This run uses the IHP SG13G2 PDK with a modified .lib file. The gates' delay, capacitance and power values were changed, so the results differ from those of the original IHP SG13G2. The other PDK files (.lef, .gds, wire RC) are unchanged.

==> src/rtl/fp_add_seq.sv <==
// Sequential floating-point adder: IDLE -> ALIGN -> ADD -> NORM -> DONE, truncating, saturating.
// Optional overflow flag output when FP_ADD_SEQ_OVF_EN is defined.
module fp_add_seq #(
  parameter int unsigned EXP_W = 4,
  parameter int unsigned MAN_W = 3
) (
  input  logic                   clk,
  input  logic                   rst,
  input  logic                   in_valid,
  output logic                   in_ready,
  input  logic [EXP_W+MAN_W:0]   a,
  input  logic [EXP_W+MAN_W:0]   b,
  output logic                   out_valid,
  input  logic                   out_ready,
`ifdef FP_ADD_SEQ_OVF_EN
  output logic                   ovf,
`endif
  output logic [EXP_W+MAN_W:0]   sum
);

  localparam int unsigned W     = 1 + EXP_W + MAN_W;
  localparam int unsigned SIG_W = MAN_W + 1;
  localparam int unsigned RES_W = MAN_W + 2;
  localparam int unsigned ADD_W = MAN_W + 3;
  localparam logic [EXP_W-1:0] EXP_ONES = '1;
  localparam logic [EXP_W-1:0] EXP_SAT  = EXP_ONES - EXP_W'(1);

  typedef enum logic [2:0] {IDLE, ALIGN, ADD, NORM, DONE} state_e;

  state_e             state_q, state_d;
  logic               sign_a_q, sign_a_d, sign_b_q, sign_b_d;
  logic [EXP_W-1:0]   exp_a_q, exp_a_d, exp_b_q, exp_b_d;
  logic [SIG_W-1:0]   sig_a_q, sig_a_d, sig_b_q, sig_b_d;
  logic [RES_W-1:0]   res_q, res_d;
  logic [EXP_W-1:0]   res_exp_q, res_exp_d;
  logic               res_sign_q, res_sign_d;
  logic               zero_q, zero_d;
  logic [W-1:0]       sum_q, sum_d;
  logic               out_valid_q, out_valid_d;
  logic               in_ready_q, in_ready_d;

  // Magnitude-ordered operands feed a single signed adder; the result is never negative.
  logic                    a_ge_b_c;
  logic [SIG_W-1:0]        big_c, small_c;
  logic signed [ADD_W-1:0] add_x_c, add_y_c, add_s_c;
  logic                    sat_c;

  assign a_ge_b_c = (sig_a_q >= sig_b_q);
  assign big_c    = a_ge_b_c ? sig_a_q : sig_b_q;
  assign small_c  = a_ge_b_c ? sig_b_q : sig_a_q;
  assign add_x_c  = $signed({2'b00, big_c});
  assign add_y_c  = (sign_a_q == sign_b_q) ? $signed({2'b00, small_c})
                                           : -$signed({2'b00, small_c});
  assign add_s_c  = add_x_c + add_y_c;
  assign sat_c    = !zero_q && (res_exp_q == EXP_ONES);

  always_comb begin
    state_d     = state_q;
    sign_a_d    = sign_a_q;
    sign_b_d    = sign_b_q;
    exp_a_d     = exp_a_q;
    exp_b_d     = exp_b_q;
    sig_a_d     = sig_a_q;
    sig_b_d     = sig_b_q;
    res_d       = res_q;
    res_exp_d   = res_exp_q;
    res_sign_d  = res_sign_q;
    zero_d      = zero_q;
    sum_d       = sum_q;
    out_valid_d = out_valid_q;

    case (state_q)
      IDLE: begin
        if (in_valid && in_ready_q) begin
          sign_a_d = a[W-1];
          exp_a_d  = a[W-2:MAN_W];
          sig_a_d  = (a[W-2:MAN_W] == '0) ? '0 : {1'b1, a[MAN_W-1:0]};
          sign_b_d = b[W-1];
          exp_b_d  = b[W-2:MAN_W];
          sig_b_d  = (b[W-2:MAN_W] == '0) ? '0 : {1'b1, b[MAN_W-1:0]};
          zero_d   = 1'b0;
          state_d  = ALIGN;
        end
      end

      ALIGN: begin
        if (exp_a_q < exp_b_q) begin
          if (32'(exp_b_q - exp_a_q) > MAN_W + 1) begin
            sig_a_d = '0;
            exp_a_d = exp_b_q;
          end else begin
            sig_a_d = sig_a_q >> 1;
            exp_a_d = exp_a_q + EXP_W'(1);
          end
        end else if (exp_b_q < exp_a_q) begin
          if (32'(exp_a_q - exp_b_q) > MAN_W + 1) begin
            sig_b_d = '0;
            exp_b_d = exp_a_q;
          end else begin
            sig_b_d = sig_b_q >> 1;
            exp_b_d = exp_b_q + EXP_W'(1);
          end
        end else begin
          state_d = ADD;
        end
      end

      ADD: begin
        res_d      = add_s_c[ADD_W-1] ? '0 : add_s_c[RES_W-1:0];
        res_exp_d  = exp_a_q;
        res_sign_d = (sign_a_q == sign_b_q) ? sign_a_q
                                            : (a_ge_b_c ? sign_a_q : sign_b_q);
        state_d    = NORM;
      end

      // One normalisation step per cycle; a carry shift re-enters NORM to settle.
      NORM: begin
        if (res_q[RES_W-1]) begin
          res_d     = res_q >> 1;
          res_exp_d = res_exp_q + EXP_W'(1);
        end else if (res_q == '0) begin
          zero_d     = 1'b1;
          res_sign_d = 1'b0;
          state_d    = DONE;
        end else if (!res_q[MAN_W]) begin
          res_d     = res_q << 1;
          res_exp_d = res_exp_q - EXP_W'(1);
          if (res_exp_q == EXP_W'(1)) begin
            zero_d  = 1'b1;
            state_d = DONE;
          end
        end else begin
          state_d = DONE;
        end
      end

      DONE: begin
        if (!out_valid_q) begin
          if (zero_q) begin
            sum_d = {res_sign_q, {(W-1){1'b0}}};
          end else if (sat_c) begin
            sum_d = {res_sign_q, EXP_SAT, {MAN_W{1'b1}}};
          end else begin
            sum_d = {res_sign_q, res_exp_q, res_q[MAN_W-1:0]};
          end
          out_valid_d = 1'b1;
        end else if (out_ready) begin
          out_valid_d = 1'b0;
          state_d     = IDLE;
        end
      end

      default: state_d = IDLE;
    endcase

    in_ready_d = (state_d == IDLE);
  end

  always_ff @(posedge clk or posedge rst) begin
    if (rst) begin
      state_q     <= IDLE;
      sign_a_q    <= 1'b0;
      sign_b_q    <= 1'b0;
      exp_a_q     <= '0;
      exp_b_q     <= '0;
      sig_a_q     <= '0;
      sig_b_q     <= '0;
      res_q       <= '0;
      res_exp_q   <= '0;
      res_sign_q  <= 1'b0;
      zero_q      <= 1'b0;
      sum_q       <= '0;
      out_valid_q <= 1'b0;
      in_ready_q  <= 1'b1;
    end else begin
      state_q     <= state_d;
      sign_a_q    <= sign_a_d;
      sign_b_q    <= sign_b_d;
      exp_a_q     <= exp_a_d;
      exp_b_q     <= exp_b_d;
      sig_a_q     <= sig_a_d;
      sig_b_q     <= sig_b_d;
      res_q       <= res_d;
      res_exp_q   <= res_exp_d;
      res_sign_q  <= res_sign_d;
      zero_q      <= zero_d;
      sum_q       <= sum_d;
      out_valid_q <= out_valid_d;
      in_ready_q  <= in_ready_d;
    end
  end

  assign in_ready  = in_ready_q;
  assign out_valid = out_valid_q;
  assign sum       = sum_q;

`ifdef FP_ADD_SEQ_OVF_EN
  logic ovf_q;

  // Flag captured alongside the packed result and cleared when it is consumed.
  always_ff @(posedge clk or posedge rst) begin
    if (rst) begin
      ovf_q <= 1'b0;
    end else if (state_q == DONE) begin
      if (!out_valid_q) begin
        ovf_q <= sat_c;
      end else if (out_ready) begin
        ovf_q <= 1'b0;
      end
    end
  end

  assign ovf = ovf_q;
`endif

endmodule

==> config.mk <==
export PLATFORM = ihp-sg13g2
export DESIGN_NAME = fp_add_seq
export DESIGN_NICKNAME = d
export VERILOG_FILES = /design/src/rtl/fp_add_seq.sv
export SDC_FILE = /design/constraint.sdc
export NUM_CORES = 1
export LEC_CHECK = 0
export ABC_AREA = 1
export BUFFER_PORTS_ARGS = -buffer_cell sg13g2_buf_4
export CORE_MARGIN = 35
export CORE_UTILIZATION = 30
export CTS_CLUSTER_SIZE = 8
export DETAILED_ROUTE_END_ITERATION = 16
export LIB_FILES = /design/modified/sg13g2_stdcell_typ_1p20V_25C.lib
export PLACE_DENSITY_LB_ADDON = 0.05
export RECOVER_POWER = 25
export REMOVE_ABC_BUFFERS = 1
export SYNTH_ARGS = -nofsm -noshare
export SYNTH_HDL_FRONTEND = slang
export SYNTH_SLANG_ARGS = --single-unit
==> constraint.sdc <==
create_clock -name clk -period 3.62 [get_ports clk]
set_clock_uncertainty 0.05 [all_clocks]
set_input_delay 0.362 -clock clk [delete_from_list [all_inputs] [get_ports clk]]
set_output_delay 0.362 -clock clk [all_outputs]
set_load 0.02 [all_outputs]
==> ihp-sg13g2_excerpts/config.mk <==
# From ihp-sg13g2/config.mk (excerpt)
# The design's config.mk overrides what is set with ?=.
export DONT_USE_CELLS += \
sg13g2_lgcp_1 \
sg13g2_sighold \
sg13g2_slgcp_1 \
sg13g2_dfrbp_2
export IO_PLACER_V ?= Metal2
export IO_PLACER_H ?= Metal3
export CORE_MARGIN ?= 17.5
export PLACE_DENSITY ?= 0.65
export MIN_ROUTING_LAYER    ?= Metal2
export MAX_ROUTING_LAYER    ?= Metal5
==> ihp-sg13g2_excerpts/tech.lef <==
# From ihp-sg13g2/lef/sg13g2_tech.lef (excerpt)
LAYER Metal2
  TYPE ROUTING ;
  DIRECTION VERTICAL ;
  PITCH 0.48 ;
  WIDTH 0.20 ;
END Metal2
LAYER Metal3
  TYPE ROUTING ;
  DIRECTION HORIZONTAL ;
  PITCH 0.42 ;
  WIDTH 0.20 ;
END Metal3
LAYER Metal4
  TYPE ROUTING ;
  DIRECTION VERTICAL ;
  PITCH 0.48 ;
  WIDTH 0.20 ;
END Metal4
LAYER Metal5
  TYPE ROUTING ;
  DIRECTION HORIZONTAL ;
  PITCH 0.42 ;
  WIDTH 0.20 ;
END Metal5
# From ihp-sg13g2/lef/sg13g2_stdcell.lef (excerpt)
SITE CoreSite
  CLASS CORE ;
  SIZE 0.48 BY 3.78 ;
END CoreSite
==> ihp-sg13g2_excerpts/setRC.tcl <==
# From ihp-sg13g2/setRC.tcl (excerpt)
# kohm/um and pF/um, for estimates until the routed wires are extracted.
set_layer_rc -layer Metal2 -resistance 2.53519E-03 -capacitance 1.69121E-04
set_layer_rc -layer Metal3 -resistance 1.54329E-03 -capacitance 1.82832E-04
set_layer_rc -layer Metal4 -resistance 6.31424E-04 -capacitance 1.66454E-04
set_layer_rc -layer Metal5 -resistance 6.84051E-04 -capacitance 8.57431E-05
set_wire_rc -signal -resistance 2.07259E-03 -capacitance 1.73072E-04
set_wire_rc -clock -resistance 2.48603E-03 -capacitance 1.44812E-04
==> ihp-sg13g2_excerpts/modified/cells.lib <==
/* modified .lib: these are not the original PDK's values */
/* Excerpt of the modified library that the flow read. It holds, for a selection of cell families,
   the type with the most instances after synthesis of run 1. Some cells of the worst setup path
   after synthesis of run 1 are included. Delay tables are given for some arcs of that path, cut to
   the rows and columns near its slews and loads. Of an arc's conditions, only those that set its
   delay on the path are kept. Further tables are examples, with their first few index points only.
   Other cells, attributes and tables are omitted. */
/* /design/modified/sg13g2_stdcell_typ_1p20V_25C.lib (modified) */
library (sg13g2_stdcell_typ_1p20V_25C) {
  delay_model : table_lookup;
  capacitive_load_unit (1,pf);
  leakage_power_unit : "1pW";
  time_unit : "1ns";
  voltage_unit : "1V";
  input_threshold_pct_fall : 50;
  input_threshold_pct_rise : 50;
  nom_voltage : 1.2;
  output_threshold_pct_fall : 50;
  output_threshold_pct_rise : 50;
  slew_lower_threshold_pct_fall : 20;
  slew_lower_threshold_pct_rise : 20;
  slew_upper_threshold_pct_fall : 80;
  slew_upper_threshold_pct_rise : 80;
  power_lut_template (POWER_7x7ds1) {
    variable_1 : input_transition_time;
    variable_2 : total_output_net_capacitance;
  }
  lu_table_template (TIMING_DELAY_7x7ds1) {
    variable_1 : input_net_transition;
    variable_2 : total_output_net_capacitance;
  }
  power_lut_template (passive_POWER_7x1ds1) {
    variable_1 : input_transition_time;
  }
  cell (sg13g2_a21o_1) {
    area : 12.7008;
    cell_leakage_power : 101.309;
    pin (X) {
      direction : "output";
      function : "((A1*A2)+B1)";
      timing () {
        related_pin : "A1";
        timing_sense : positive_unate;
        timing_type : combinational;
        cell_rise (TIMING_DELAY_7x7ds1) {
          index_1 ("0.0186, 0.0966, 0.174");
          index_2 ("0.001, 0.0234");
          values ( \
            "0.100961, 0.189325", \
            "0.145804, 0.234324", \
            "0.177584, 0.267508" \
          );
        }
      }
    }
    pin (A1) {
      direction : "input";
      capacitance : 0.00285346;
    }
    pin (A2) {
      direction : "input";
      capacitance : 0.00294771;
    }
    pin (B1) {
      direction : "input";
      capacitance : 0.00276321;
    }
  }
  cell (sg13g2_and2_1) {
    area : 9.072;
    cell_leakage_power : 114.216;
    pin (X) {
      direction : "output";
      function : "(A*B)";
      timing () {
        related_pin : "A";
        timing_sense : positive_unate;
        timing_type : combinational;
        cell_rise (TIMING_DELAY_7x7ds1) {
          index_1 ("0.0186, 0.0966, 0.174");
          index_2 ("0.001, 0.0234, 0.039");
          values ( \
            "0.0722643, 0.147239, 0.194876", \
            "0.107351, 0.183387, 0.23094", \
            "0.130376, 0.207313, 0.255112" \
          );
        }
      }
    }
    pin (A) {
      direction : "input";
      capacitance : 0.00254256;
    }
    pin (B) {
      direction : "input";
      capacitance : 0.00253612;
    }
  }
  cell (sg13g2_buf_1) {
    area : 7.2576;
    cell_leakage_power : 71.7061;
    pin (X) {
      direction : "output";
      function : "A";
      timing () {
        related_pin : "A";
        timing_sense : positive_unate;
        timing_type : combinational;
        cell_rise (TIMING_DELAY_7x7ds1) {
          index_1 ("0.0186, 0.0966");
          index_2 ("0.001, 0.0234, 0.039");
          values ( \
            "0.0497009, 0.115315, 0.158891", \
            "0.0829743, 0.149228, 0.192875" \
          );
        }
      }
    }
    pin (A) {
      direction : "input";
      capacitance : 0.00205968;
    }
  }
  cell (sg13g2_dfrbpq_1) {
    area : 48.9888;
    cell_leakage_power : 474.78;
    pin (Q) {
      direction : "output";
      function : "IQ";
      timing () {
        related_pin : "CLK";
        timing_sense : non_unate;
        timing_type : rising_edge;
        cell_rise (TIMING_DELAY_7x7ds1) {
          index_1 ("0.0186, 0.0966, 0.174");
          index_2 ("0.001, 0.0234");
          values ( \
            "0.250099, 0.35449", \
            "0.310213, 0.415523", \
            "0.351283, 0.4564" \
          );
        }
      }
    }
    pin (CLK) {
      direction : "input";
      capacitance : 0.00240962;
      internal_power () {
        rise_power (passive_POWER_7x1ds1) {
          index_1 ("0.0186, 0.0966, 0.174");
          values ( \
            "0.00773276, 0.00746235, 0.00748083" \
          );
        }
      }
    }
    pin (D) {
      direction : "input";
      capacitance : 0.00123507;
    }
    pin (RESET_B) {
      direction : "input";
      capacitance : 0.00442539;
    }
    ff (IQ,IQN) {
      clear : "RESET_B'";
      clocked_on : "CLK";
      next_state : "D";
    }
  }
  cell (sg13g2_inv_1) {
    area : 5.4432;
    cell_leakage_power : 47.8824;
    pin (Y) {
      direction : "output";
      function : "!(A)";
    }
    pin (A) {
      direction : "input";
      capacitance : 0.00240866;
    }
  }
  cell (sg13g2_inv_2) {
    area : 7.2576;
    pin (Y) {
      direction : "output";
      function : "!(A)";
      timing () {
        related_pin : "A";
        timing_sense : negative_unate;
        timing_type : combinational;
        cell_rise (TIMING_DELAY_7x7ds1) {
          index_1 ("0.0186, 0.0966");
          index_2 ("0.001, 0.0468");
          values ( \
            "0.017703, 0.0834591", \
            "0.0333269, 0.125449" \
          );
        }
      }
    }
    pin (A) {
      direction : "input";
      capacitance : 0.0047669;
    }
  }
  cell (sg13g2_mux2_1) {
    area : 18.144;
    cell_leakage_power : 199.535;
    pin (X) {
      direction : "output";
      function : "(!S*A0)+(S*A1)";
      timing () {
        related_pin : "A0";
        timing_sense : positive_unate;
        timing_type : combinational;
        cell_rise (TIMING_DELAY_7x7ds1) {
          index_1 ("0.0186, 0.0966");
          index_2 ("0.001, 0.0234, 0.039");
          values ( \
            "0.0668757, 0.126655, 0.16423", \
            "0.0969375, 0.156998, 0.194655" \
          );
        }
      }
    }
    pin (A0) {
      direction : "input";
      capacitance : 0.00280836;
    }
    pin (A1) {
      direction : "input";
      capacitance : 0.00291346;
    }
    pin (S) {
      direction : "input";
      capacitance : 0.00510081;
    }
  }
  cell (sg13g2_nand2_1) {
    area : 7.2576;
    cell_leakage_power : 69.8712;
    pin (Y) {
      direction : "output";
      function : "!(A*B)";
      internal_power () {
        related_pin : "B";
        rise_power (POWER_7x7ds1) {
          index_1 ("0.0186, 0.0966");
          index_2 ("0.001, 0.0234, 0.039");
          values ( \
            "0.00157288, 0.00169185, 0.00167195", \
            "0.00144987, 0.00158208, 0.00158627" \
          );
        }
      }
    }
    pin (A) {
      direction : "input";
      capacitance : 0.00230874;
    }
    pin (B) {
      direction : "input";
      capacitance : 0.0023825;
    }
  }
  cell (sg13g2_nand2_2) {
    area : 10.8864;
    pin (Y) {
      direction : "output";
      function : "!(A*B)";
      timing () {
        related_pin : "A";
        timing_sense : negative_unate;
        timing_type : combinational;
        cell_rise (TIMING_DELAY_7x7ds1) {
          index_1 ("0.0186, 0.0966, 0.174, 0.3294");
          index_2 ("0.001, 0.0468");
          values ( \
            "0.0241249, 0.102298", \
            "0.0459868, 0.152635", \
            "0.0565501, 0.192296", \
            "0.069214, 0.254112" \
          );
        }
      }
    }
    pin (A) {
      direction : "input";
      capacitance : 0.0044733;
    }
    pin (B) {
      direction : "input";
      capacitance : 0.0045705;
    }
  }
  cell (sg13g2_nor2_1) {
    area : 7.2576;
    cell_leakage_power : 61.3634;
    pin (Y) {
      direction : "output";
      function : "!(A+B)";
    }
    pin (A) {
      direction : "input";
      capacitance : 0.00234132;
    }
    pin (B) {
      direction : "input";
      capacitance : 0.00224768;
    }
  }
  cell (sg13g2_nor2b_1) {
    area : 9.072;
    pin (Y) {
      direction : "output";
      function : "!(A+!B_N)";
      timing () {
        related_pin : "A";
        timing_sense : negative_unate;
        timing_type : combinational;
        cell_fall (TIMING_DELAY_7x7ds1) {
          index_1 ("0.0966, 0.174, 0.3294");
          index_2 ("0.001, 0.0234, 0.039");
          values ( \
            "0.0616033, 0.171297, 0.224915", \
            "0.0779083, 0.220435, 0.283387", \
            "0.0983258, 0.293935, 0.375073" \
          );
        }
      }
    }
    pin (A) {
      direction : "input";
      capacitance : 0.00225108;
    }
    pin (B_N) {
      direction : "input";
      capacitance : 0.00174477;
    }
  }
  cell (sg13g2_o21ai_1) {
    area : 9.072;
    cell_leakage_power : 60.7872;
    pin (Y) {
      direction : "output";
      function : "!((A1+A2)*B1)";
      timing () {
        related_pin : "A2";
        timing_sense : negative_unate;
        timing_type : combinational;
        cell_rise (TIMING_DELAY_7x7ds1) {
          index_1 ("0.0186, 0.0966");
          index_2 ("0.001, 0.0234");
          values ( \
            "0.0619928, 0.229346", \
            "0.0931712, 0.267112" \
          );
        }
      }
      internal_power () {
        related_pin : "B1";
        rise_power (POWER_7x7ds1) {
          index_1 ("0.0186, 0.0966");
          index_2 ("0.001, 0.0234");
          values ( \
            "0.0014327, 0.00186716", \
            "0.00130295, 0.00166749" \
          );
        }
      }
    }
    pin (A1) {
      direction : "input";
      capacitance : 0.00256238;
    }
    pin (A2) {
      direction : "input";
      capacitance : 0.00253886;
    }
    pin (B1) {
      direction : "input";
      capacitance : 0.00243932;
    }
  }
  cell (sg13g2_or4_1) {
    area : 14.5152;
    cell_leakage_power : 93.0817;
    pin (X) {
      direction : "output";
      function : "(A+B+C+D)";
      timing () {
        related_pin : "A";
        timing_sense : positive_unate;
        timing_type : combinational;
        cell_rise (TIMING_DELAY_7x7ds1) {
          index_1 ("0.0186, 0.0966");
          index_2 ("0.001, 0.0234");
          values ( \
            "0.102676, 0.20853", \
            "0.168158, 0.273779" \
          );
        }
      }
    }
    pin (A) {
      direction : "input";
      capacitance : 0.00207028;
    }
    pin (B) {
      direction : "input";
      capacitance : 0.00199772;
    }
    pin (C) {
      direction : "input";
      capacitance : 0.00197151;
    }
    pin (D) {
      direction : "input";
      capacitance : 0.00190583;
    }
  }
  cell (sg13g2_xnor2_1) {
    area : 14.5152;
    cell_leakage_power : 87.6452;
    pin (Y) {
      direction : "output";
      function : "!(A^B)";
      timing () {
        related_pin : "B";
        timing_sense : positive_unate;
        timing_type : combinational;
        when : "A";
        cell_rise (TIMING_DELAY_7x7ds1) {
          index_1 ("0.0186, 0.0966, 0.174");
          index_2 ("0.001, 0.0234");
          values ( \
            "0.0626261, 0.124104", \
            "0.0923045, 0.155169", \
            "0.111945, 0.175632" \
          );
        }
      }
      timing () {
        related_pin : "B";
        timing_sense : non_unate;
        timing_type : combinational;
        cell_rise (TIMING_DELAY_7x7ds1) {
          index_1 ("0.0186, 0.0966, 0.174, 0.3294");
          index_2 ("0.001, 0.0234");
          values ( \
            "0.0433688, 0.165793", \
            "0.069404, 0.198925", \
            "0.0857321, 0.230457", \
            "0.107831, 0.285658" \
          );
        }
      }
    }
    pin (A) {
      direction : "input";
      capacitance : 0.00489096;
    }
    pin (B) {
      direction : "input";
      capacitance : 0.00442683;
    }
  }
}
The following results are with the modified .lib, not the original.
# Word level (Yosys, flattened, before mapping)
# Index checks and enable logic that the tools add are counted.
# word_totals
ff_bits,42
in_bits,20
out_inout_bits,10
wordCells,123
# op_classes
add_sub_neg,8
magnitude_cmp,5
n_eq_ne,17
n_mux,57
bitwise,1
n_reduce_logical,19
# ops
op,n
4-bit 2-to-1 mux,22
"32-bit by 3-bit greater-than comparator with 1-bit output, second input constant",2
4-bit case mux with 2 select lines,5
3-bit 2-to-1 mux,11
3-bit case mux with 5 select lines,1
7-bit 2-to-1 mux,2
"4-bit by 1-bit adder with 4-bit output, second input constant",3
"2-bit inequality test, second input constant",6
"3-bit inequality test, second input constant",4
1-bit 2-to-1 mux,11
5-bit case mux with 2 select lines,1
4-bit by 4-bit subtractor with 5-bit output,2
3-bit AND reduction,3
4-bit zero test,2
4-bit < comparator,2
5-bit by 6-bit adder with 6-bit output,1
"3-bit by 2-bit equality test with 1-bit output, second input constant",2
3-bit zero test,2
6-bit 2-to-1 mux,1
4-bit negation with 6-bit output,1
2-bit AND reduction,3
2-bit nonzero test,3
5-bit zero test,1
5-bit 2-to-1 mux,1
13 further kinds,15

# Longest topological paths before layout
# Gate-level depths: netlist of run 1.
# logic_depth
word_depth,7
depth_mapped,18

# Least setup slack after synthesis of run 1
# No wires, ideal clock.
# synth_path
path_type,reg-to-reg
startpoint,register sig_b_q[1]
endpoint,register res_q[3]
arrival_ns,1.508
slack_ns,1.870
stages_incl_launch_ff,19
path_buffers,0
period_less_slack_ns,1.750
path_cell_list,dfrbpq_1 -> inv_4 -> nand2_2 -> nand2_2 -> inv_2 -> nand2_2 -> nand2_2 -> nand2_2 -> nand2_2 -> nand3_1 -> xnor2_1 -> nor2b_1 -> o21ai_1 -> nand2_2 -> nand2_2 -> xnor2_1 -> nand2_2 -> nand2_2 -> nand2_2
# synth_between
elab_chain_cells,7
word_cells_on_any_way,8
classes_between,add/sub: 2; order compare: 1; mux: 5
# synth_rtl
item,line,rtl
"start, declared",33,"logic [SIG_W-1:0] sig_a_q, sig_a_d, sig_b_q, sig_b_d;"
"start signal, assigned",182,sig_b_q <= sig_b_d;
4-bit >= comparator,48,assign a_ge_b_c = (sig_a_q >= sig_b_q);
4-bit 2-to-1 mux,50,assign small_c = a_ge_b_c ? sig_b_q : sig_a_q;
4-bit negation with 6-bit output,53,": -$signed({2'b00, small_c});"
6-bit 2-to-1 mux,52,"assign add_y_c = (sign_a_q == sign_b_q) ? $signed({2'b00, small_c})"
5-bit by 6-bit adder with 6-bit output (*),54,assign add_s_c = add_x_c + add_y_c;
5-bit 2-to-1 mux (*),109,res_d = add_s_c[ADD_W-1] ? '0 : add_s_c[RES_W-1:0];
5-bit case mux with 2 select lines (*),72,case (state_q)
"end signal, assigned",183,res_q <= res_d;
"end, declared",34,"logic [RES_W-1:0] res_q, res_d;"
# Mark *: on every way between the ends. The rest lies on a longest branch, timed or not.
# A chain may end at the register's enable or synchronous reset.

# Final worst setup path of run 1
# Same ends and word-level chain as after synthesis.

# Cells and area after synthesis of run 1, for the excerpt's cell types
# synth_cells_by_type
cell,n,total_area_um2
nand2_1,66,479.0
o21ai_1,62,562.5
inv_1,62,337.5
dfrbpq_1,42,2057.5
nand2_2,17,185.1
nor2_1,15,108.9
xnor2_1,12,174.2
a21o_1,9,114.3
inv_2,7,50.8
buf_1,5,36.3
mux2_1,4,72.6
and2_1,2,18.1
nor2b_1,2,18.1
or4_1,1,14.5
other types (16),77,760.1
total,383,4989.5

# Cell delays on the worst setup path before layout of run 1
# No wires, ideal clock.
# synth_path_start
path_type,reg-to-reg
launch_clock_arrival_ns,0.0000
# synth_path_arcs
cell,pins,edge_in_out,in_slew_ns,load_pF,cell_delay_ns
dfrbpq_1,CLK to Q,rise to rise,0.0000,0.0198,0.3233
inv_4,A to Y,rise to fall,0.1431,0.0088,0.0448
nand2_2,A to Y,fall to rise,0.0318,0.0048,0.0346
nand2_2,B to Y,rise to fall,0.0417,0.0047,0.0577
inv_2,A to Y,fall to rise,0.0371,0.0046,0.0270
nand2_2,A to Y,rise to fall,0.0203,0.0044,0.0421
nand2_2,A to Y,fall to rise,0.0320,0.0092,0.0428
nand2_2,A to Y,rise to fall,0.0392,0.0275,0.1119
nand2_2,A to Y,fall to rise,0.1108,0.0023,0.0512
nand3_1,A to Y,rise to fall,0.0393,0.0088,0.1171
xnor2_1,B to Y,fall to rise,0.1168,0.0093,0.1229
nor2b_1,A to Y,rise to fall,0.1087,0.0024,0.0713
o21ai_1,A2 to Y,fall to rise,0.0463,0.0068,0.1174
nand2_2,A to Y,rise to fall,0.1142,0.0067,0.0791
nand2_2,A to Y,fall to rise,0.0578,0.0071,0.0475
xnor2_1,B to Y,rise to rise,0.0418,0.0046,0.0812
nand2_2,A to Y,rise to fall,0.0666,0.0044,0.0579
nand2_2,A to Y,fall to rise,0.0411,0.0046,0.0371
nand2_2,A to Y,rise to fall,0.0429,0.0012,0.0411
# synth_capture
arrival_ns,1.5081
required_ns,3.3784
slack_ns,1.8703

The following results are with the modified .lib, not the original.
==> impl_metrics.toml, run 1 <==
[synth]
netlist_area_um2 = 4990
yosysTopAreaCell = "sg13g2_dfrbpq_1"
leading_cell_types_by_total_area_after_synthesis = "sg13g2_dfrbpq_1 (41%), sg13g2_o21ai_1 (11%), sg13g2_nand2_1 (9.6%), sg13g2_inv_1 (6.8%), sg13g2_nand3_1 (6.7%)"
netlist_instances = 383
sequential_element_share_of_the_synthesized_area_pct = 41.2
post-synth-top-area-fraction_pct = 41.2
synth_cell_types = 30
synth.yosys.warnings = 1
syn_avg_cell_area_um2 = 13.0
post_synthesis_sequential_element_count = 42

[cells_and_area]
fin_area_um2 = 5670
ratio_of_cells_with_drive_above_1_in_the_final_layout_pct = 14.7
fill_cells = 1092
multi_input_area_um2 = 2490
post_layout_nonfiller_instances = 441
final_nets = 457
antennaDiodeCount = 0
seqCellArea_um2 = 2060
syn_to_final_growth_pct = 13.7

[cts]
worst_setup_hold_path_clk_slew_ns = 0.05
clock_tree.buffer_depth = 2
htree_levels = 3
worst_skew_pair.late_latency_ns = 0.23
cts_num_sinks = 42
cts_repair_resize_count = 0
tritoncts.num_buffers = 9
cts_tree = "done"
cts-root-buf = "sg13g2_buf_4"
cts.hold.buffers_added = 0
post-cts-setup-buffers = 0

[setup_path]
worstReg2RegStart = "sig_b_q[1]$_DFFE_PP0P_"
crit_arrival_ns = 2.08
worstPathBufferInverterCount = 3
cp_cell_sequence = "inv_4 -> nand2_2 -> nand2_2 -> inv_2 -> nand2_2 -> nand2_2 -> nand2_2 -> buf_1 -> nand2_2 -> nand3_1 -> xnor2_1 -> nor2b_1 -> o21ai_1 -> nand2_2 -> nand2_2 -> xnor2_1 -> nand2_2 -> nand2_2 -> nand2_2"
worst-setup-path-type = "flop to flop"
critical_path.endpoint_type = "flop"
timing.critical_path.from_type = "flop"
critical_path.max_stage_delay_ns = 0.42
worst_path_max_delay_cell = "sg13g2_dfrbpq_1"
crit_required_ns = 3.62
critPathMostFrequentCell = "sg13g2_nand2_2"
maximum_fanout_count_along_the_critical_path = 7
path_delay_family = "simple AND/OR/NAND/NOR gates"
worst_setup_path_start = "sig_b_q[1]$_DFFE_PP0P_"

[sta]
rsz0062_at_grt = "no"
drv_fanout = 0
timing.final.setup_violations = 0
slew_headroom_pct = 85.5
holdWs_ns = 0.275
setup-tns-final_ns = 0
report.final.hold_viol_count = 0
post-route-period-util_pct = 57.7
worst_pin_slew_ns = 0.364
slew_violations = 0
period_minus_slack_ns = 2.09
fmaxAchievable_ghz = 0.479

[die]
placementRows = 33
placeableCoreArea_um2 = 16000
num_tap_cells = 0
floorplan.io_pins = 30
fp.dieArea_um2 = 39600
start_util_pct = 31.1
die_height_um = 199
die_width_um = 199

[route]
routed_length_on_metal3_um = 4760
wl_um = 10400
route.layer.metal2.wl_um = 5510
route.antenna.remaining_nets = 0
detailedRoute.firstPassIterationCount = 4
route.detailed.wl_per_inst_um = 23.5
initialDrtViolationCount = 77
post-route-drc-count = 0
routed_via_density = 5.63
metal4_length_um = 118
route.vias.total = 2481

[placed_design]
io_buffer_count = 29
cell_count_post_placement = 426
gp_congestion = 0.485
place.detailed.hpwl_um = 8410
placedInstanceArea_um2 = 5510

[grt]
maximum_number_of_pins_on_one_net_before_global_route_repair = 9
first_global_vias = 2663
grt_antenna_before_repair = 0
globalRouteOverflowTotal = 0
globalRouteTotalUtil_pct = 3.73
grt_first_pass_wirelength_um = 16700

[min_path]
hold_path.class = "primary input to flop"
holdCritStartpoint = "a[7]"

[status]
outcome = "completed"

[job]
max_cap_violations = 0
==> area by class of cell <==
cell class              count  share of cell area (%)
flip-flops and latches     42                    36.3
repair buffers             49                    9.98
multi-input cells         265                    43.8
clock buffers               9                    2.30
inverters                  70                    7.04
clock inverters             6                   0.576
==> final timing paths <==
check | to | slack, ns | depth (start not counted)
min in group asynchronous | sign_a_q$_DFFE_PP0P_ | 0.57 | 2
min | sign_a_q$_DFFE_PP0P_ | 0.28 | 2
max in group asynchronous | out_valid$_DFFE_PP0P_ | 2.28 | 5
max | res_q[3]$_DFFE_PP0P_ | 1.53 | 19
min reg2reg | sum[3]$_DFFE_PP0P_ | 0.39 | 2
max reg2reg | res_q[3]$_DFFE_PP0P_ | 1.53 | 19
==> metal layers <==
layer	track usage [%]	vias up	share of wire (%)
Metal5	0	-	0
Metal4	0	0	1.1
Metal3	6.22	22	46
Metal2	9.00	1074	53
Metal1	-	1385	-
==> synth_stat cells (all sizes together) <==
| master | instances |
|---|---|
| nand2b | 5 |
| nor2b | 2 |
| nor4 | 1 |
| xnor2 | 12 |
| xor2 | 2 |
| a21o | 9 |
| or4 | 1 |
| inv | 70 |
| a22oi | 3 |
| and3 | 1 |
| a221oi | 1 |
| buf | 6 |
| nand3 | 37 |
| dfrbpq | 42 |
| nand4 | 4 |
| o21ai | 62 |
| mux2 | 4 |
| nand3b | 4 |
| nor3 | 6 |
| or2 | 1 |
| nor2 | 17 |
| and2 | 2 |
| nand2 | 83 |
| a21oi | 8 |
==> flip-flops by register name (all words and copies together) (netlist names) <==
register / cells
exp_b_q: 4
sig_b_q: 4
sig_a_q: 4
res_sign_q: 1
sign_a_q: 1
sign_b_q: 1
in_ready: 1
res_exp_q: 4
exp_a_q: 4
zero_q: 1
sum: 8
res_q: 5
state_q: 3
out_valid: 1
==> cell usage in the layout (no fill, tap or decap), drive strengths merged, types with 5 or more instances in the layout <==
cell    synthesis  layout
nor2           17      17
o21ai          62      62
dfrbpq         42      42
a21oi           8       8
nand2b          5       5
buf             6      57
inv            70      76
nand3          37      37
a21o            9       9
nor3            6       6
nand2          83      83
xnor2          12      12
==> through the flow <==
step	setup slack, ns	util (%)
5_1_grt	1.25	35.4
6_report	1.53	35.4
3_5_place_dp	1.57	34.3
3_3_place_gp	1.60	34.3
4_1_cts	1.54	35.4
2_1_floorplan	1.75	-
==> cell families (layout without fill, tap and decap cells) <==
kind of cell / count (synthesis) / count (layout) / synth area share [%]
AOI/OAI and AO/OA: 83 / 83 / 16.0
buffers and inverters: 76 / 134 / 8.91
and+or+nand+nor: 164 / 164 / 28.4
DFF: 42 / 42 / 41.2
xor gates and xnor gates: 14 / 14 / 4.07
muxes: 4 / 4 / 1.45
Power of run 1 is left out: the tool's default activity adds up to more than one toggle a clock period on the data nets, which glitch-free logic cannot reach.
==> run 2, diff against run 1 <==
ABC_AREA = 0   (was 1)
clock period = 2.04 ns   (was 3.62 ns; I/O delays follow)
The following results are with the modified .lib, not the original.
==> run 2 against run 1 <==
The flow now finishes with violations (setup timing). Cell count rose by 7.5%. Core utilization rose by 1.7 points. Non-clock buffer count rose by 51. Fmax rose by 0.33%. Register-to-register slack got worse by 1.6 ns. Global-route usage rose by 0.21 points. Wire length rose by 16%. Flip-flop and latch count did not move. Area after synthesis rose by 6.2%. Highest routed layer unchanged. Via count rose by 16%.
==> impl_metrics.toml, run 2 <==
[cts]
tritoncts.num_buffers = 9
cts.hold.buffers_added = 0
htree_levels = 3
worst_setup_hold_path_clk_slew_ns = 0.05
cts_num_sinks = 42
cts-root-buf = "sg13g2_buf_4"
cts_tree = "done"
clock_tree.buffer_depth = 2
worst_skew_pair.late_latency_ns = 0.23

[setup_path]
worst_path_max_delay_cell = "sg13g2_or4_1"
maximum_fanout_count_along_the_critical_path = 6
crit_required_ns = 2.02
worst_reg2reg_path_length_in_cells = 13
worstReg2RegStart = "sig_a_q[0]$_DFFE_PP0P_"
critical_path.endpoint_type = "flop"
cp_cell_sequence = "nand2b_1 -> buf_1 -> buf_1 -> a21o_1 -> nor3_1 -> and2_1 -> or4_1 -> buf_2 -> buf_8 -> xnor2_1 -> xnor2_1 -> a21oi_1 -> a21oi_1"
critical_path.max_stage_delay_ns = 0.31
path_delay_family = "simple AND/OR/NAND/NOR gates"
crit_arrival_ns = 2.06
timing.critical_path.from_type = "flop"
r2r_slack_ns = -0.04
worstPathBufferInverterCount = 4
worst-setup-path-type = "flop to flop"
worst_reg2reg_path_endpoint = "res_q[2]$_DFFE_PP0P_"

[min_path]
min_path_cells = 2
hold_path.class = "primary input to flop"
holdCritStartpoint = "a[7]"
hold_path_end = "sign_a_q$_DFFE_PP0P_"

[die]
start_util_pct = 31.1
placementRows = 34
placeableCoreArea_um2 = 17000
floorplan.io_pins = 30
die_width_um = 203
fp.dieArea_um2 = 41200
die_height_um = 203
num_tap_cells = 0

[grt]
maximum_number_of_pins_on_one_net_before_global_route_repair = 9
globalRouteOverflowTotal = 0
globalRouteTotalUtil_pct = 3.95
first_global_vias = 2945
grt_antenna_before_repair = 0
grt_first_pass_wirelength_um = 18900

[sta]
slew_headroom_pct = 84.8
slew_violations = 0
fmaxAchievable_ghz = 0.480
timing.final.setup_violations = 3
worst_pin_slew_ns = 0.382
timing.final.ws_setup_ns = -0.0412
period_minus_slack_ns = 2.08
rsz0062_at_grt = "yes"
post-route-period-util_pct = 102
drv_fanout = 0
report.final.hold_viol_count = 0

[synth]
leading_cell_types_by_total_area_after_synthesis = "sg13g2_dfrbpq_1 (39%), sg13g2_o21ai_1 (6.7%), sg13g2_a21oi_1 (5.8%), sg13g2_nand2_1 (4.9%), sg13g2_mux2_1 (4.8%)"
synth_cell_types = 31
post_synthesis_sequential_element_count = 42
synthTopCellsByCount = "sg13g2_dfrbpq_1 (42), sg13g2_o21ai_1 (39), sg13g2_nand2_1 (36), sg13g2_a21oi_1 (34), sg13g2_inv_1 (31)"
synth_top_flop_cell = "sg13g2_dfrbpq_1"
yosysTopAreaCell = "sg13g2_dfrbpq_1"
sequential_element_share_of_the_synthesized_area_pct = 38.8
syn_avg_cell_area_um2 = 14.1
netlist_area_um2 = 5300
netlist_instances = 376
synth.yosys.warnings = 1
post-synth-top-area-fraction_pct = 38.8
synth_most_common_cell = "sg13g2_dfrbpq_1"

[cells_and_area]
final_nets = 490
antennaDiodeCount = 0
syn_to_final_growth_pct = 19.1
fill_cells = 1126
ratio_of_cells_with_drive_above_1_in_the_final_layout_pct = 14.1
fin_area_um2 = 6310
largest_reg_flops = 8
final_common_cell = "sg13g2_buf_1"
layout.cells.most_common_list = "sg13g2_buf_1 (57), sg13g2_o21ai_1 (39), sg13g2_dfrbpq_1 (38)"

[status]
outcome = "finished with violations"
failed_checks = "setup timing"

[route]
route.vias.total = 2888
routed_via_density = 6.09
route.antenna.remaining_nets = 0
initialDrtViolationCount = 91
detailedRoute.firstPassIterationCount = 4
post-route-drc-count = 0
route.detailed.wl_per_inst_um = 25.4
wl_um = 12100

[job]
max_cap_violations = 0

[pwr]
power_density_nw_per_um2 = 625
worst_ir_drop_vdd_mv = 4.69
power.leakage_uw = 0.661

[placed_design]
place.detailed.hpwl_um = 9690
placedInstanceArea_um2 = 6000
gp_congestion = 0.493
io_buffer_count = 29
dpl_worst_slack_ns = -0.0372
-- run 2: cell types whose count changed in the layout (fill, tap and decap cells not counted), sizes merged, moves of 23 or more --
| cell | before | now |
|---|---|---|
| o21ai | 62 | 39 |
| nand2 | 83 | 36 |
| a21oi | 8 | 34 |
| inv | 76 | 37 |
| nand3 | 37 | 14 |
| buf | 57 | 108 |
-- run 2: worst max-delay path by stage --
stage / cells after the start / slack [ns] / endpoint / start
2_1_floorplan: 9 / -0.28 / res_q[3]$_DFFE_PP0P_ / sig_a_q[1]$_DFFE_PP0P_
3_3_place_gp: 12 / -0.02 / res_q[4]$_DFFE_PP0P_ / sig_a_q[1]$_DFFE_PP0P_
3_5_place_dp: 12 / -0.04 / res_q[4]$_DFFE_PP0P_ / sig_a_q[1]$_DFFE_PP0P_
4_1_cts: 11 / -0.02 / res_q[2]$_DFFE_PP0P_ / sig_b_q[0]$_DFFE_PP0P_
5_1_grt: 11 / -0.22 / res_q[3]$_DFFE_PP0P_ / sig_a_q[1]$_DFFE_PP0P_
6_report: 13 / -0.04 / res_q[2]$_DFFE_PP0P_ / sig_a_q[0]$_DFFE_PP0P_
-- run 2: what timing repair did --
action | 4_1_cts | 5_1_grt
setup buffers | 4 | 6
cloned | 0 | 0
resized for setup | 2 | 20
pin swaps | 7 | 15
endpoints found under the setup margin | 4 | 16
-- run 2: report_power, final --
group | internal, uW | total [uW] | switching [uW]
clock network | 117 | 314 | 196
registers | 1140 | 1330 | 198
logic | 925 | 2300 | 1370
-- run 2: per-stage QoR --
step	hold slack, ns	std cells	TNS (ns)	total power (uW)	utilization, %
6_report	0.119	474	-0.0803	3950	37.1
5_1_grt	0.102	474	-0.738	4350	37.1
4_1_cts	0.107	468	-0.0657	3870	36.4
3_5_place_dp	0.365	449	-0.0372	3510	35.2
3_3_place_gp	0.366	449	-0.0152	3510	35.2
2_1_floorplan	0.294	359	-0.952	2710	-
-- run 2: metal layers --
metal	vias to the layer above	track usage (%)	wire, um
Metal2	1309	9.11	6170
Metal5	-	0	0
Metal3	27	6.88	5790
Metal4	0	0.0209	91
Metal1	1552	-	-
-- run 2: logic make-up after synthesis --
logic type	count (synthesis)	share of synthesized area, %
AO/OA/AOI/OAI	109	20.9
XOR/XNOR	16	4.38
buffers and inverters	48	6.81
flip-flops	42	38.8
multiplexers	14	4.79
AND/OR/NAND/NOR	147	24.3
-- run 2: area by class of cell --
class	count	area (um^2)	share of cell area, %
inverters	31	169	2.67
clock inverters	6	32.7	0.517
multi-input cells	286	2920	46.3
repair buffers	100	991	15.7
clock buffers	9	131	2.07
flip-flops and latches	42	2060	32.7
No activity file was read; power rests on OpenSTA's default activity.
==> run 3, diff against run 2 <==
CORE_MARGIN = default   (was 35)
clock period = 2.6 ns   (was 2.04 ns; I/O delays follow)
The following results are with the modified .lib, not the original.
==> run 3 against run 2 <==
The run now ends clean. Global-route usage grew 1.7 points. Core utilization shrank 2.4 points. Hold slack gained 0.057 ns. Final area shrank 6.4%. Register-to-register slack gained 0.25 ns. Clock-buffer cell count is the same. Sequential power shrank 20%. Power shrank 27%. Via count shrank 2.9%. Largest cell class unchanged. Clock power shrank 21%. Die area shrank 32%.
==> impl_metrics.toml, run 3 (synthesis gave the netlist of run 2 again) <==
[status]
outcome = "completed"

[setup_path]
timing.critical_path.from_type = "flop"
critical_path.endpoint_type = "flop"
crit_arrival_ns = 2.39
r2r_slack_ns = 0.20
crit_required_ns = 2.59
maximum_fanout_count_along_the_critical_path = 8
worst-setup-path-type = "flop to flop"

[pwr]
power_density_nw_per_um2 = 489
worst_ir_drop_vdd_mv = 3.28
power.leakage_uw = 0.676

[sta]
rsz0062_at_grt = "no"
slew_headroom_pct = 82.2
report.final.hold_viol_count = 0
timing.final.setup_violations = 0
worst_pin_slew_ns = 0.445
holdWs_ns = 0.176
setup-tns-final_ns = 0
slew_violations = 0
period_minus_slack_ns = 2.40
post-route-period-util_pct = 92.1
drv_fanout = 0
fmaxAchievable_ghz = 0.417

[job]
max_cap_violations = 0

[cells_and_area]
final_common_cell = "sg13g2_dfrbpq_1"
ratio_of_cells_with_drive_above_1_in_the_final_layout_pct = 8.49
multi_input_area_um2 = 2880
antennaDiodeCount = 0
layout.cells.most_common_list = "sg13g2_dfrbpq_1 (42), sg13g2_o21ai_1 (39), sg13g2_inv_1 (37)"
fill_cells = 1172
final_nets = 452
seqCellArea_um2 = 2060
largest_reg_flops = 8
syn_to_final_growth_pct = 11.5

[route]
route.vias.total = 2804
initialDrtViolationCount = 174
route.antenna.remaining_nets = 0
post-route-drc-count = 0
metal4_length_um = 398
detailedRoute.firstPassIterationCount = 4
routed_via_density = 6.43
routed_length_on_metal3_um = 5400
highest_layer = "Metal5"
wl_um = 11400
route.layer.metal2.wl_um = 5550
route.detailed.wl_per_inst_um = 26.0

[grt]
grt_antenna_before_repair = 0
globalRouteTotalUtil_pct = 5.67
first_global_vias = 2816
globalRouteOverflowTotal = 0
grt_first_pass_wirelength_um = 18100
maximum_number_of_pins_on_one_net_before_global_route_repair = 9

[placed_design]
place.detailed.hpwl_um = 8950
io_buffer_count = 29
gp_congestion = 0.492

[cts]
cts_num_sinks = 42
clock_tree.buffer_depth = 2
worst_skew_pair.late_latency_ns = 0.23
worst_setup_hold_path_clk_slew_ns = 0.05
tritoncts.num_buffers = 9
cts-root-buf = "sg13g2_buf_4"
cts_repair_resize_count = 0
htree_levels = 3
cts_tree = "done"

[die]
placementRows = 34
placeableCoreArea_um2 = 17000
num_tap_cells = 0
die_height_um = 168
start_util_pct = 31.1
die_width_um = 168
fp.dieArea_um2 = 28200
floorplan.io_pins = 30

[min_path]
hold_path.class = "primary input to flop"
## run 3: cell types whose count changed in the layout (fill, tap and decap cells not counted), sizes merged
cell	delta
buf	-38
## run 3: routing by layer
layer	track usage (%)	vias to the layer above
Metal1	-	1465
Metal2	13.6	1273
Metal3	9.35	64
Metal4	0.162	2
Metal5	0	-
## run 3: report_power, final
part	switching, uW	internal [uW]
Clock	154	92.0
Combinational	993	591
Sequential	172	888
Total	1320	1570
## run 3: timing repair
| action | in CTS | in global routing |
|---|---|---|
| setup buffers | 0 | 2 |
| endpoints found under the setup margin | 0 | 3 |
| hold endpoints to repair | 0 | 0 |
| hold buffers | 0 | 0 |
## run 3: final timing paths
path | startpoint | end | cells after the start
max in group asynchronous | rst | res_q[2]$_DFFE_PP0P_ | 5
worst max register to register | sig_b_q[2]$_DFFE_PP0P_ | res_q[4]$_DFFE_PP0P_ | 11
min in group asynchronous | rst | exp_b_q[2]$_DFFE_PP0P_ | 2
worst min register to register | sum[7]$_DFFE_PP0P_ | sum[7]$_DFFE_PP0P_ | 1
worst max-delay path | sig_b_q[2]$_DFFE_PP0P_ | res_q[4]$_DFFE_PP0P_ | 11
worst min-delay path | b[7] | sign_b_q$_DFFE_PP0P_ | 2
## run 3: area by class of cell
| type | count | area share [%] |
|---|---|---|
| Multi-Input combinational cell | 286 | 48.7 |
| Clock buffer | 9 | 2.21 |
| Timing Repair Buffer | 62 | 10.8 |
| Inverter | 31 | 2.85 |
| Sequential cell | 42 | 34.8 |
| Clock inverter | 6 | 0.552 |
## run 3: worst max-delay path, stage by stage, from the launching register on
cell and delay, ns:
sg13g2_dfrbpq_1 0.36, sg13g2_inv_1 0.14, sg13g2_a221oi_1 0.13, sg13g2_buf_2 0.12, sg13g2_o21ai_1 0.29, sg13g2_nand2_1 0.25, sg13g2_a221oi_1 0.30, sg13g2_buf_1 0.14
sg13g2_o21ai_1 0.06, sg13g2_or2_1 0.16, sg13g2_a22oi_1 0.11, sg13g2_o21ai_1 0.08
## run 3: metrics by stage
stage | power (uW) | setup slack (ns) | cell area [um^2] | utilization (%) | instances
6_report | 2890 | 0.204 | 5910 | 34.7 | 436
5_1_grt | 3190 | 0.0134 | 5910 | 34.7 | 436
4_1_cts | 2910 | 0.113 | 5920 | 34.8 | 434
3_5_place_dp | 2650 | 0.126 | 5750 | 33.8 | 419
3_3_place_gp | 2650 | 0.233 | 5750 | 33.8 | 419
2_1_floorplan | 2130 | 0.278 | 5110 | - | 359
